**src/rtl/trap_ctrl.sv**
```systemverilog
// Trap sequencer: arbitrates exceptions/xRET against machine interrupts, then flushes, redirects and stalls until fetch restarts.
// Optional redirect watchdog enabled by defining TRAP_CTRL_WATCHDOG_EN (adds parameter WDT_CYCLES and port wdt_fire_o).
module trap_ctrl #(
  parameter int FLUSH_CYCLES = 3
`ifdef TRAP_CTRL_WATCHDOG_EN
  ,
  parameter int WDT_CYCLES   = 64
`endif
) (
  input  logic        clk_i,
  input  logic        rst_i,
  input  logic        exc_valid_i,
  input  logic [31:0] exc_target_i,
  input  logic        wb_valid_i,
  input  logic        xint_meip_i,
  input  logic        xint_mtip_i,
  input  logic        xint_msip_i,
  input  logic [31:0] mie_i,
  input  logic        mstatus_mie_i,
  input  logic        fetch_ack_i,
  output logic        int_take_o,
  output logic [31:0] int_cause_o,
  output logic        flush_o,
  output logic        stall_o,
  output logic        pc_redirect_o,
  output logic [31:0] pc_target_o,
`ifdef TRAP_CTRL_WATCHDOG_EN
  output logic        wdt_fire_o,
`endif
  output logic        busy_o
);

  typedef enum logic [2:0] {
    IDLE     = 3'd0,
    INT_PEND = 3'd1,
    FLUSH    = 3'd2,
    REDIRECT = 3'd3,
    WAIT_ACK = 3'd4
  } state_t;

  state_t      r_state;
  state_t      w_state_nxt;
  logic [2:0]  r_sync1;
  logic [2:0]  r_sync2;
  logic [3:0]  r_flush_cnt;
  logic [31:0] r_target;
  logic        r_int_take;
  logic [31:0] r_int_cause;
  logic        w_capture;
  logic        w_take;
  logic        w_wdt_timeout;
  logic        w_mei;
  logic        w_msi;
  logic        w_mti;
  logic [31:0] w_cause;
  logic        w_unused;

  // Synchronizer bit order: {meip, mtip, msip}
  assign w_mei = r_sync2[2] & mie_i[11] & mstatus_mie_i;
  assign w_mti = r_sync2[1] & mie_i[7]  & mstatus_mie_i;
  assign w_msi = r_sync2[0] & mie_i[3]  & mstatus_mie_i;
  assign w_cause = w_mei ? 32'h8000_000B :
                   w_msi ? 32'h8000_0003 : 32'h8000_0007;
  assign w_unused = ^{mie_i[31:12], mie_i[10:8], mie_i[6:4], mie_i[2:0]};

`ifdef TRAP_CTRL_WATCHDOG_EN
  logic [7:0] r_wdt_cnt;
  logic       r_wdt_fire;
  assign wdt_fire_o = r_wdt_fire;
`endif

  always_comb begin
    w_state_nxt   = r_state;
    w_capture     = 1'b0;
    w_take        = 1'b0;
    w_wdt_timeout = 1'b0;
    case (r_state)
      IDLE: begin
        // Exceptions take precedence over a same-cycle eligible interrupt.
        if (exc_valid_i) begin
          w_capture   = 1'b1;
          w_state_nxt = FLUSH;
        end else if (wb_valid_i && (w_mei || w_msi || w_mti)) begin
          w_take      = 1'b1;
          w_state_nxt = INT_PEND;
        end
      end
      INT_PEND: begin
        if (exc_valid_i) begin
          w_capture   = 1'b1;
          w_state_nxt = FLUSH;
        end
      end
      FLUSH: begin
        if (r_flush_cnt == 4'd0) w_state_nxt = REDIRECT;
      end
      REDIRECT: w_state_nxt = WAIT_ACK;
      WAIT_ACK: begin
        if (fetch_ack_i) begin
          w_state_nxt = IDLE;
        end
`ifdef TRAP_CTRL_WATCHDOG_EN
        else if (r_wdt_cnt == 8'(WDT_CYCLES - 1)) begin
          w_wdt_timeout = 1'b1;
          w_state_nxt   = REDIRECT;
        end
`endif
      end
      default: w_state_nxt = IDLE;
    endcase
  end

  always_ff @(posedge clk_i) begin
    if (rst_i) begin
      r_state     <= IDLE;
      r_sync1     <= 3'b000;
      r_sync2     <= 3'b000;
      r_flush_cnt <= 4'd0;
      r_target    <= 32'd0;
      r_int_take  <= 1'b0;
      r_int_cause <= 32'd0;
    end else begin
      r_state    <= w_state_nxt;
      r_sync1    <= {xint_meip_i, xint_mtip_i, xint_msip_i};
      r_sync2    <= r_sync1;
      r_int_take <= w_take;
      if (w_take) r_int_cause <= w_cause;
      if (w_capture) begin
        r_target    <= exc_target_i;
        r_flush_cnt <= 4'(FLUSH_CYCLES - 1);
      end else if (r_state == FLUSH && r_flush_cnt != 4'd0) begin
        r_flush_cnt <= r_flush_cnt - 4'd1;
      end
    end
  end

`ifdef TRAP_CTRL_WATCHDOG_EN
  always_ff @(posedge clk_i) begin
    if (rst_i) begin
      r_wdt_cnt  <= 8'd0;
      r_wdt_fire <= 1'b0;
    end else begin
      r_wdt_fire <= w_wdt_timeout;
      if (r_state != WAIT_ACK || w_wdt_timeout) r_wdt_cnt <= 8'd0;
      else                                      r_wdt_cnt <= r_wdt_cnt + 8'd1;
    end
  end
`endif

  // Every non-IDLE state holds the pipeline, so stall and busy coincide.
  assign int_take_o    = r_int_take;
  assign int_cause_o   = r_int_cause;
  assign flush_o       = (r_state == FLUSH);
  assign pc_redirect_o = (r_state == REDIRECT);
  assign pc_target_o   = (r_state == IDLE) ? 32'd0 : r_target;
  assign stall_o       = (r_state != IDLE);
  assign busy_o        = (r_state != IDLE);

endmodule

```
**config.mk**
```make
export PLATFORM = ihp-sg13g2
export DESIGN_NAME = trap_ctrl
export DESIGN_NICKNAME = d
export VERILOG_FILES = /design/src/rtl/trap_ctrl.sv
export SDC_FILE = /design/constraint.sdc
export NUM_CORES = 1
export LEC_CHECK = 0
export ABC_CLOCK_PERIOD_IN_PS = 1000
export BUFFER_PORTS_ARGS = -buffer_cell sg13g2_buf_2
export CAP_MARGIN = 20
export CORE_AREA = 20 20 129 122
export DETAILED_ROUTE_END_ITERATION = 10
export DIE_AREA = 0 0 149 142
export GPL_TIMING_DRIVEN = 0
export HOLD_SLACK_MARGIN = 0.1
export MAX_ROUTING_LAYER = Metal4
export PLACE_DENSITY_LB_ADDON = 0.08
export SYNTH_ARGS = -nofsm -noshare
export SYNTH_HDL_FRONTEND = slang
export SYNTH_SLANG_ARGS = --single-unit
```
**constraint.sdc**
```tcl
create_clock -name clk_i -period 1 [get_ports clk_i]
set_input_delay 0.1 -clock clk_i [delete_from_list [all_inputs] [get_ports clk_i]]
set_output_delay 0.1 -clock clk_i [all_outputs]
set_load 0.005 [all_outputs]
```
== Word-level counts from Yosys, hierarchy flattened ==
Cells that the tools add are included.

* Register bits: 78
* Output and inout port bits: 69
* Input port bits: 73

* Add/sub/neg operators: 1
* Bitwise logic cells: 6
* Multiplexer cells: 16
* Reduce and logical (&&, ||, !) cells: 12
* Eq/ne operators: 8

{| class="wikitable"
|+ Operators by type and width
! kind !! number
|-
| 32-bit two-way mux || 1
|-
| 3-bit two-way mux || 6
|-
| 3-bit case mux with 5 select lines || 1
|-
| 1-bit bitwise AND || 6
|-
| 3-bit by 2-bit == test with 1-bit output (second input constant) || 2
|-
| 1-bit two-way mux || 5
|-
| 4-bit logical NOT || 1
|-
| 2-bit two-way mux || 2
|-
| 4-bit two-way mux || 1
|-
| 2-bit != test (second input constant) || 2
|-
| 4-bit AND reduction || 1
|-
| 4-bit nonzero test || 1
|-
| 2-bit OR reduction || 2
|-
| 4-bit by 1-bit subtractor with 4-bit output (second input constant) || 1
|-
| 3-bit by 1-bit == test with 1-bit output (second input constant) || 1
|-
| 3-bit == test (second input constant) || 1
|-
| 3-bit logical NOT || 1
|-
| 3-bit != test (second input constant) || 1
|-
| 3-bit nonzero test || 1
|-
| 1-bit logical AND || 2
|-
| 1-bit logical OR || 2
|-
| 2-bit by 1-bit != test with 1-bit output (second input constant) || 1
|-
| 2-bit nonzero test || 1
|}

== Logic depth before layout (Yosys ltp) ==
Gate-level depths: netlist of run 1.

* Depth after elaboration: 8
* Depth in mapped cells: 7
* Depth with buffers taken out: 5

== Worst setup path before layout of run 1 ==
Ideal clock, no wire load.

* Path kind: reg2reg
* Start point: reg r_state[1]
* End point: reg r_flush_cnt[2]
* Clock period less this slack: 988 ps
* Data required time: 883 ps
* Stages on the path, launching flop included: 6
* Slack: 12 ps
* Data arrival time: 872 ps
* Setup time: 117 ps
* Path through: dfrbpq_1 -> inv_1 -> nor4_1 -> nor2b_1 -> mux2_1 -> and2_1

* Cells in the longest elaborated chain, start to end: 4
* Elaborated cells on any way between the ends: 7

{| class="wikitable"
|+ RTL lines
! element !! RTL line !! source
|-
| from (decl) || 41 || <nowiki>state_t r_state;</nowiki>
|-
| from (signal assigned) || 123 || <nowiki>r_state <= w_state_nxt;</nowiki>
|-
| 3-bit by 1-bit == test with 1-bit output or 3-bit logical NOT (tied branches) || 77 || <nowiki>case (r_state)</nowiki>
|-
| 2-bit OR reduction (no source line) || - ||
|-
| 1-bit two-way mux || - ||
|-
| 2-bit OR reduction (no source line) || - ||
|-
| to (signal assigned) || 130 || <nowiki>r_flush_cnt <= 4'(FLUSH_CYCLES - 1);</nowiki>
|-
| to (signal assigned) || 132 || <nowiki>r_flush_cnt <= r_flush_cnt - 4'd1;</nowiki>
|-
| to (decl) || 45 || <nowiki>logic [3:0] r_flush_cnt;</nowiki>
|}

Several ways; a longest one is shown, not always the timed one.
A chain may end at the register's enable or synchronous reset.

== Final worst setup path of run 1 ==
* Start point: reg r_state[2]
* End point: reg r_state[1]

* Cells in the longest elaborated chain, start to end: 3
* Elaborated cells on any way between the ends: 11

{| class="wikitable"
|+ RTL lines
! element !! RTL line
|-
| 3-bit by 2-bit == test with 1-bit output (tied with other cells) || 77
|-
| 2-bit by 1-bit != test with 1-bit output (no source line) (tied with other cells) || -
|-
| 4-bit AND reduction (no source line) || -
|}

Several ways; a longest one is shown, not always the timed one.

==> results of run 1 <==
==> flip-flops by register name, indices dropped and copies added, names as in the netlist <==
name         cells
r_sync1          3
int_cause_o      3
r_target        32
int_take_o       1
r_sync2          3
r_state          3
r_flush_cnt      4
==> cell usage in the layout, fill, tap and decap left out, drive strengths merged, types with 4 or more instances in the layout <==
cell type    count
dlygate4sd3     36
buf            168
a21oi           35
nor3             5
nor2             9
mux2             4
tiehi           49
dfrbpq          49
inv             13
tielo           27
nand2           69
nor2b           43
==> worst min-delay path: cells and delay by family <==
family / cells / cell delay [ns]
buffers and inverters: 1 / 0.05
AOI/OAI and AO/OA: 1 / 0.08
and+or+nand+nor: 2 / 0.08
==> power groups by stage <==
stage / Sequential [µW] / Clock [µW] / Combinational, µW
5_1_grt: 2990 / 903 / 1870
4_1_cts: 2970 / 838 / 1470
3_5_place_dp: 2990 / 0 / 1120
2_1_floorplan: 2980 / 0 / 660
6_report: 2970 / 802 / 1710
3_3_place_gp: 2990 / 0 / 1040
==> area by class of cell <==
type | count | area [µm²]
multi-input cells | 183 | 1650
flip-flops and latches | 49 | 2410
fillers | 589 | 3750
plain buffers | 43 | 363
clock buffers | 9 | 131
clock inverters | 7 | 38.1
repair buffers | 152 | 1750
tie cells | 76 | 552
inverters | 6 | 34.5
==> synthesized netlist by cell type <==
master	number
mux2_1	4
nor3_2	1
a221oi_1	3
buf_1	45
a21oi_1	35
nand2b_1	2
nor2_1	9
nor2b_1	43
buf_4	1
o21ai_1	2
a22oi_1	1
nor3_1	4
inv_1	6
or3_1	1
nand3_1	1
a21o_1	1
tielo	1
and2_1	3
buf_2	1
tiehi	1
and3_1	1
nand2_1	69
dfrbpq_1	49
nor4_1	3
==> metrics by stage <==
stage	util (%)	instances	hold slack, ns	power [µW]	area [µm²]
floorplan	-	361	0.190	3640	4930
global placement	53.5	446	0.247	4030	5700
detailed placement	54.6	462	0.252	4120	5820
CTS	63.5	524	0.0975	5280	6770
global route	64.9	525	0.0927	5760	6910
finish	64.9	525	0.111	5490	6910
==> path summary, 6_finish.rpt <==
kind | endpoint | slack [ns] | depth (start not counted)
setup reg to reg | r_state[1]$_SDFFE_PP0P_ | -0.14 | 7
setup / recovery | r_state[1]$_SDFFE_PP0P_ | -0.14 | 7
hold reg to reg | r_sync2[1]$_SDFF_PP0_ | 0.26 | 1
hold / removal | r_state[2]$_SDFFE_PP0P_ | 0.11 | 4
==> metal layers <==
layer,part of all wire (%),GRT usage [%]
Metal2,57,18.5
Metal3,42,11.0
Metal4,0.46,0
Metal5,0,-
==> logic make-up after synthesis <==
family | after synthesis | share of synthesized area, %
AOI/OAI and AO/OA | 42 | 9.17
buffers and inverters | 53 | 8.71
DFF | 49 | 54.6
muxes | 4 | 1.65
other | 2 | 0.330
and+or+nand+nor | 137 | 25.5
==> repair_timing <==
action / 4_1_cts / 5_1_grt
hold endpoints to repair: 41 / 1
gates resized for setup: 31 / 24
endpoints found under the setup margin: 76 / 78
setup buffers: 16 / 5
pin swaps: 5 / 5
==> reports/qor.csv, run 1 <==
stage,metric,value,unit
run_status,status,"finished, violations left",
run_status,failing checks,setup timing,
floorplanning,initial core utilization,41.2,%
global_route,vias in the first global route,2536,
sta,RSZ-0062 raised after global routing,yes,
pwr,switch share,23.1,%
floorplanning,placement row count,26,
final_layout,ratio of cells with drive above 1 in the final layout,24.4,%
setup_path,Worst setup startpoint,r_state[2]$_SDFFE_PP0P_,
pwr,Cell Int Power,4220,µW
sta,slew margin rel.,91.7,%
detailed_routing,WL/cell,20.4,µm
detailed_routing,via count,2299,
clocking,CTS H-tree lvls,3,
sta,Final Hold Fails,0,
final_layout,# diodes,0,
detailed_routing,routed vias/inst,4.38,
synthesis,distinct cell type count after synthesis,24,
synthesis,mapped cell area,4390,µm²
synthesis,cell taking the most area after synthesis,dfrbpq_1,
synthesis,Synth Register Bits,49,
synthesis,syn avg cell area,15.3,µm²
setup_path,arrival time worst endpoint,1.23,ns
global_route,initial antenna violation count,0,
sta,Layout Skew,0.00292,ns
pwr,P_sw,1270,µW
sta,Slew @ Worst Pin,0.209,ns
setup_path,CP endpoint kind,flip-flop,
placed_design,Port-buffer cells,85,
hold_path,worst hold path class,in -> reg,
sta,Final Slew Violations,0,
final_layout,nets,593,
setup_path,"Critical Path, Cell by Cell","nor3_2, buf_8, buf_8, nor2b_1, a221oi_1, buf_1, a221oi_1",
clocking,# hold bufs at CTS,36,
job,max-cap viol count,0,
setup_path,CP Class,reg -> reg,
setup_path,Setup crit start kind,flip-flop,
clocking,root buf cell,buf_4,
synthesis,Yosys top cell area share,54.6,%
floorplanning,Tapcells,0,
global_route,total grt overflow,0,
detailed_routing,wire length on Metal3,4510,µm
clocking,Clock Pin Slew Worst Setup and Hold Paths,0.05,ns
sta,final worst slack,-0.136,ns
global_route,pin count of the biggest net entering global routing,9,
detailed_routing,final wirelength,10700,µm
detailed_routing,wire length on Metal2,6150,µm
pwr,part of the power in the clock network,14.6,%
floorplanning,die area,21200,µm²
detailed_routing,Initial DRC Count,88,
pwr,Sequential Power Share,54.2,%
placed_design,RePlAce Congestion,0.636,
synthesis,share of the yosys chip area belonging to registers,54.6,%
floorplanning,io pins,142,
sta,final setup violating endpoints,58,
synthesis,Ys Warns,1,
setup_path,slowest stage cell on the critical path,dfrbpq_2,
sta,Final Critical Period,1.14,ns
synthesis,"top cells by area, synth","dfrbpq_1, nand2_1, nor2b_1",
detailed_routing,Detailed Routing Iterations Pass 1,4,
global_route,Total GRT Usage,9.95,%
setup_path,"delay-heaviest family, CP",buffers and inverters,
sta,fin crit share,114,%
setup_path,Critical Path RT,1.10,ns
floorplanning,Die X,149,µm
pwr,Max VDD drop,9.80,mV
placed_design,Final HPWL DP,8050,µm
clocking,Clock Sinks,49,
floorplanning,Die Y,142,µm
global_route,first-pass GRT wire length,16600,µm
setup_path,worst-path fanout max,7,
pwr,Leak,0.273,µW
detailed_routing,DR WL Metal4,49,µm
floorplanning,core area,10700,µm²
detailed_routing,drt drc,0,
clocking,Num CTS Buffers,9,
setup_path,CP Buf/Inv Count,3,
placed_design,DP Worst Slack,-0.358,ns
clocking,Worst-Skew Late Latency,0.23,ns
sta,pins over their fanout limit,0,
synthesis,post-synthesis cell count,287,
pwr,Comb pwr share,31.2,%
sta,setup tns final,-2.71,ns
hold_path,Hold Startpoint,fetch_ack_i,
detailed_routing,post-route ant nets,0,
setup_path,Worst path max stage delay,0.22,ns
sta,f_max,0.880,GHz
pwr,Power Dens Cells,794,nW/µm²
clocking,CTS tree,done,
setup_path,Crit Reg-Reg Startpoint,r_state[2]$_SDFFE_PP0P_,
final_layout,area grow syn2layout,57.3,%
clocking,CTS max path bufs,2,
Note: power is estimated with default switching activity, not from simulation.
==> run 2: changes to the inputs <==
--- a/config.mk
+++ b/config.mk
@@ -8,9 +8,11 @@
 export ABC_CLOCK_PERIOD_IN_PS = 1000
 export BUFFER_PORTS_ARGS = -buffer_cell sg13g2_buf_2
 export CAP_MARGIN = 20
-export CORE_AREA = 20 20 129 122
+export CELL_PAD_IN_SITES_DETAIL_PLACEMENT = 1
+export CELL_PAD_IN_SITES_GLOBAL_PLACEMENT = 2
+export CORE_AREA = 20 20 161 150
 export DETAILED_ROUTE_END_ITERATION = 10
-export DIE_AREA = 0 0 149 142
+export DIE_AREA = 0 0 181 170
 export GPL_TIMING_DRIVEN = 0
 export HOLD_SLACK_MARGIN = 0.1
 export MAX_ROUTING_LAYER = Metal4
==> reports/qor.csv, run 2 (synthesized netlist as in run 1, its figures left out) <==
stage,metric,value,unit
floorplanning,initial core utilization,25.0,%
sta,slew margin rel.,89.2,%
sta,final worst slack,-0.0468,ns
pwr,Max VDD drop,9.37,mV
global_route,total grt overflow,0,
clocking,CTS max path bufs,2,
detailed_routing,final wirelength,12500,µm
sta,RSZ-0062 raised after global routing,yes,
clocking,Num CTS Buffers,9,
final_layout,Largest Register,r_target,
pwr,P_sw,1640,µW
global_route,Total GRT Usage,7.47,%
setup_path,worst-path fanout max,4,
clocking,Worst-Skew Late Latency,0.17,ns
job,max-cap viol count,0,
floorplanning,Die X,181,µm
pwr,Leak,0.613,µW
pwr,Comb pwr share,39.5,%
hold_path,Hold Startpoint,exc_target_i[12],
placed_design,Port-buffer cells,85,
clocking,CTS H-tree lvls,3,
setup_path,Setup crit start kind,flip-flop,
sta,Final Hold Fails,0,
pwr,Sequential Power Share,43.0,%
placed_design,DP Worst Slack,-0.395,ns
run_status,status,"finished, violations left",
global_route,pin count of the biggest net entering global routing,9,
setup_path,CP Class,reg -> reg,
sta,Final Critical Period,1.05,ns
global_route,vias in the first global route,2708,
detailed_routing,post-route ant nets,0,
floorplanning,io pins,142,
setup_path,Worst setup startpoint,r_state[0]$_SDFFE_PP0P_,
sta,fin crit share,105,%
detailed_routing,drt drc,0,
floorplanning,placement row count,33,
sta,Slew @ Worst Pin,0.270,ns
floorplanning,Die Y,170,µm
detailed_routing,via count,2398,
setup_path,Crit Reg-Reg Startpoint,r_state[0]$_SDFFE_PP0P_,
floorplanning,core area,17500,µm²
sta,final setup violating endpoints,62,
final_layout,Final Util,45.7,%
final_layout,"commonest cells after routing, fill and taps aside","buf_2, buf_1, tiehi, dfrbpq_1, nand2_1",
final_layout,Largest regs,"r_target: 32 flops, r_flush_cnt: 4 flops",
detailed_routing,WL/cell,22.8,µm
final_layout,max reg flops,32,
pwr,Cell Int Power,5350,µW
final_layout,"most common cell after layout, fill and taps aside",buf_2,
detailed_routing,Initial DRC Count,94,
global_route,initial antenna violation count,0,
pwr,switch share,23.4,%
pwr,part of the power in the clock network,17.5,%
final_layout,# diodes,0,
clocking,Clock Sinks,49,
clocking,CTS tree,done,
pwr,Power Dens Cells,872,nW/µm²
setup_path,CP endpoint kind,flip-flop,
sta,Layout Skew,0.00225,ns
final_layout,# fillers,1237,
setup_path,arrival time worst endpoint,1.09,ns
placed_design,Final HPWL DP,9350,µm
final_layout,nets,618,
pwr,Total Power,6990,µW
setup_path,Critical Path RT,1.05,ns
clocking,Clock Pin Slew Worst Setup and Hold Paths,0.03,ns
sta,f_max,0.955,GHz
final_layout,ratio of cells with drive above 1 in the final layout,39.5,%
clocking,root buf cell,buf_8,
hold_path,worst hold path class,in -> reg,
run_status,failing checks,setup timing,
final_layout,area grow syn2layout,82.6,%
detailed_routing,Detailed Routing Iterations Pass 1,4,
global_route,first-pass GRT wire length,18300,µm
sta,setup tns final,-1.78,ns
detailed_routing,routed vias/inst,4.36,
floorplanning,Tapcells,0,
sta,pins over their fanout limit,0,
placed_design,RePlAce Congestion,0.636,
floorplanning,die area,30800,µm²
sta,Final Slew Violations,0,
## run 2: changes by cell type in the layout (fill, tap and decap cells not counted), sizes merged
cell / before / now
buf: 168 / 197
dlygate4sd3: 36 / 32
## run 2: repair_timing
| action | CTS | global route |
|---|---|---|
| endpoints found under the hold margin | 32 | 0 |
| pin swaps | 7 | 34 |
| setup buffers | 15 | 32 |
| endpoints found under the setup margin | 78 | 72 |
| hold buffers | 32 | 0 |
| gates resized for setup | 63 | 115 |
## run 2: worst paths after layout
check | to | slack [ns] | depth (start not counted)
worst min-delay path | r_target[12]$_SDFFE_PP0P_ | 0.11 | 3
worst min register to register | r_sync2[1]$_SDFF_PP0_ | 0.26 | 1
worst max-delay path | r_state[0]$_SDFFE_PP0P_ | -0.05 | 6
worst max register to register | r_state[0]$_SDFFE_PP0P_ | -0.05 | 6
## run 2: final cells by class
type                       count  area, µm²  share of cell area, %
clock inverter                 7       38.1                  0.475
timing repair buffer         176       2240                   27.9
buffer                        44        575                   7.17
sequential                    49       2410                   30.0
tie                           76        552                   6.87
multi-input combinational    183       1950                   24.3
inverter                       6       50.8                  0.633
clock buffer                   9        212                   2.65
## run 2: routing by layer
metal | share of wire (%) | GRT usage [%] | up-vias | wire length (µm)
Metal4 | 0.54 | 0 | 0 | 67
Metal5 | 0 | - | - | 0
Metal1 | - | - | 1377 | -
Metal3 | 43 | 8.90 | 14 | 5370
Metal2 | 57 | 13.0 | 1007 | 7090
## run 2: power groups by stage
stage / clock network, µW / registers, µW / logic, µW
floorplan: 0 / 2980 / 660
global placement: 0 / 2990 / 1110
detailed placement: 0 / 2990 / 1180
CTS: 1270 / 2980 / 2030
global route: 1340 / 3020 / 2980
finish: 1220 / 3000 / 2760
## run 2: through the flow
stage                     cells  cell area, µm²  hold WS, ns
after floorplan             361            4930        0.190
after global placement      446            5700        0.248
after detailed placement    462            5820        0.252
after CTS                   522            7080        0.101
after global routing        550            8020        0.108
final                       550            8020        0.111
## run 2: worst max-delay path: stages, from the launching register on
cell and delay, ns:
dfrbpq_2 0.23, buf_8 0.09, mux2_1 0.16, a221oi_1 0.20
buf_1 0.13, nor2_2 0.04, nor3_2 0.08
==> run 3: changes to the inputs <==
--- a/config.mk
+++ b/config.mk
@@ -5,14 +5,14 @@
 export SDC_FILE = /design/constraint.sdc
 export NUM_CORES = 1
 export LEC_CHECK = 0
-export ABC_CLOCK_PERIOD_IN_PS = 1000
+export ABC_CLOCK_PERIOD_IN_PS = 1300
 export BUFFER_PORTS_ARGS = -buffer_cell sg13g2_buf_2
 export CAP_MARGIN = 20
 export CELL_PAD_IN_SITES_DETAIL_PLACEMENT = 1
 export CELL_PAD_IN_SITES_GLOBAL_PLACEMENT = 2
-export CORE_AREA = 20 20 161 150
+export CORE_AREA = 20 20 151 141
 export DETAILED_ROUTE_END_ITERATION = 10
-export DIE_AREA = 0 0 181 170
+export DIE_AREA = 0 0 171 161
 export GPL_TIMING_DRIVEN = 0
 export HOLD_SLACK_MARGIN = 0.1
 export MAX_ROUTING_LAYER = Metal4
==> constraint.sdc (replaced) <==
create_clock -name clk_i -period 1.3 [get_ports clk_i]
set_input_delay 0.13 -clock clk_i [delete_from_list [all_inputs] [get_ports clk_i]]
set_output_delay 0.13 -clock clk_i [all_outputs]
set_load 0.005 [all_outputs]
==> reports/qor.csv, run 3 (synthesized netlist as in run 1, its figures left out) <==
stage,metric,value,unit
run_status,status,"finished, final reports clean",
floorplanning,Die X,171,µm
pwr,Leak,0.523,µW
floorplanning,core area,15300,µm²
setup_path,Setup crit start kind,flip-flop,
final_layout,Largest regs,"r_target: 32 flops, r_flush_cnt: 4 flops",
sta,Final Slew Violations,0,
hold_path,worst hold path class,in -> reg,
global_route,vias in the first global route,2560,
sta,Final Hold Fails,0,
clocking,Clock Sinks,49,
global_route,Total GRT Usage,8.05,%
setup_path,arrival time worst endpoint,1.34,ns
placed_design,Port-buffer cells,85,
global_route,pin count of the biggest net entering global routing,9,
floorplanning,io pins,142,
clocking,Num CTS Buffers,9,
detailed_routing,via count,2250,
final_layout,"commonest cells after routing, fill and taps aside","buf_2, nand2_1, buf_1, dfrbpq_1, tiehi",
final_layout,ratio of cells with drive above 1 in the final layout,22.2,%
setup_path,CP Buf/Inv Count,3,
sta,RSZ-0062 raised after global routing,yes,
setup_path,CP Class,reg -> reg,
sta,Layout Skew,0.00325,ns
final_layout,Finished Layout Cells,522,
setup_path,slowest stage cell on the critical path,a221oi_1,
clocking,Clock Pin Slew Worst Setup and Hold Paths,0.05,ns
sta,final setup violating endpoints,0,
detailed_routing,post-route ant nets,0,
final_layout,Largest Register,r_target,
clocking,CTS H-tree lvls,3,
placed_design,Final HPWL DP,9090,µm
detailed_routing,final wirelength,11600,µm
floorplanning,initial core utilization,28.7,%
sta,f_max,0.805,GHz
final_layout,# fillers,1120,
clocking,Worst-Skew Late Latency,0.24,ns
floorplanning,placement row count,31,
floorplanning,Tapcells,0,
clocking,root buf cell,buf_4,
sta,Final Critical Period,1.24,ns
detailed_routing,routed vias/inst,4.31,
pwr,Max VDD drop,6.61,mV
final_layout,nets,590,
final_layout,FF+latch area,2400,µm²
pwr,Total Power,4070,µW
setup_path,"delay-heaviest family, CP",compound AO/OA/AOI/OAI gates,
job,max-cap viol count,0,
sta,WHS,0.124,ns
detailed_routing,drt drc,0,
final_layout,"most common cell after layout, fill and taps aside",buf_2,
setup_path,internal reg-to-reg setup slack,0.06,ns
sta,Slew @ Worst Pin,0.266,ns
clocking,CTS max path bufs,2,
sta,fin crit share,95.6,%
setup_path,"Critical Path, Cell by Cell","buf_4, buf_4, nor3_2, buf_2, nor2b_1, a221oi_1, o21ai_1, a221oi_1",
floorplanning,Die Y,161,µm
global_route,first-pass GRT wire length,17600,µm
setup_path,Worst path max stage delay,0.25,ns
final_layout,multi-input logic area,1620,µm²
placed_design,Placed Cells,462,
detailed_routing,WL/cell,22.2,µm
detailed_routing,Initial DRC Count,72,
setup_path,CP endpoint kind,flip-flop,
final_layout,max reg flops,32,
setup_path,Critical Path RT,1.40,ns
sta,setup tns final,0,ns
final_layout,area grow syn2layout,53.8,%
setup_path,worst-path fanout max,8,
global_route,total grt overflow,0,
pwr,Power Dens Cells,602,nW/µm²
final_layout,# diodes,0,
sta,slew margin rel.,89.4,%
sta,pins over their fanout limit,0,
global_route,initial antenna violation count,0,
placed_design,RePlAce Congestion,0.644,
detailed_routing,Detailed Routing Iterations Pass 1,4,
floorplanning,die area,27500,µm²
clocking,CTS tree,done,
run 3: changes by cell type in the layout (fill, tap and decap cells not counted), sizes merged:
cell / change
buf: -32
dlygate4sd3: +4
run 3: final timing paths:
kind,from,endpoint,cells after the start
worst min register to register,r_sync1[1]$_SDFF_PP0_,r_sync2[1]$_SDFF_PP0_,1
worst max-delay path,r_state[0]$_SDFFE_PP0P_,r_state[1]$_SDFFE_PP0P_,8
worst min-delay path,fetch_ack_i,r_state[2]$_SDFFE_PP0P_,4
worst max register to register,r_state[0]$_SDFFE_PP0P_,r_state[1]$_SDFFE_PP0P_,8
run 3: area by class of cell:
class	instances	area share [%]
buffer	46	5.13
clock buffer	9	1.93
clock inverter	7	0.564
inverter	6	0.510
multi-input combinational	183	23.9
sequential	49	35.5
tie	76	8.16
timing repair buffer	146	24.2
run 3: worst min-delay path, delay by kind of cell:
kind                   cells  cell delay [ns]
buffers and inverters      1             0.05
and+or+nand+nor            2             0.07
AOI/OAI and AO/OA          1             0.08
run 3: through the flow:
stage / util, % / setup slack [ns] / instance area, µm²
6_report: 44.2 / 0.0571 / 6760
5_1_grt: 44.2 / -0.0251 / 6760
4_1_cts: 43.3 / -0.0587 / 6620
3_5_place_dp: 38.0 / -0.0914 / 5820
3_3_place_gp: 37.3 / 0.0958 / 5700
2_1_floorplan: - / 0.312 / 4930
run 3: metal layers:
metal	wire length, µm	track usage [%]	up-vias
Metal1	-	-	1320
Metal2	6630	14.7	926
Metal3	4960	9.17	4
Metal4	18	0	0
Metal5	0	-	-
run 3: report_power, final:
group	switching (µW)	total [µW]	internal [µW]
Clock	366	638	272
Sequential	44.3	2270	2230
Combinational	557	1160	604
run 3: timing repair:
action / 4_1_cts / 5_1_grt
pin swaps: 1 / 2
hold endpoints to repair: 37 / 0
setup buffers: 3 / 6
setup endpoints to repair: 35 / 47
hold buffers: 36 / 0
gates resized for setup: 8 / 20
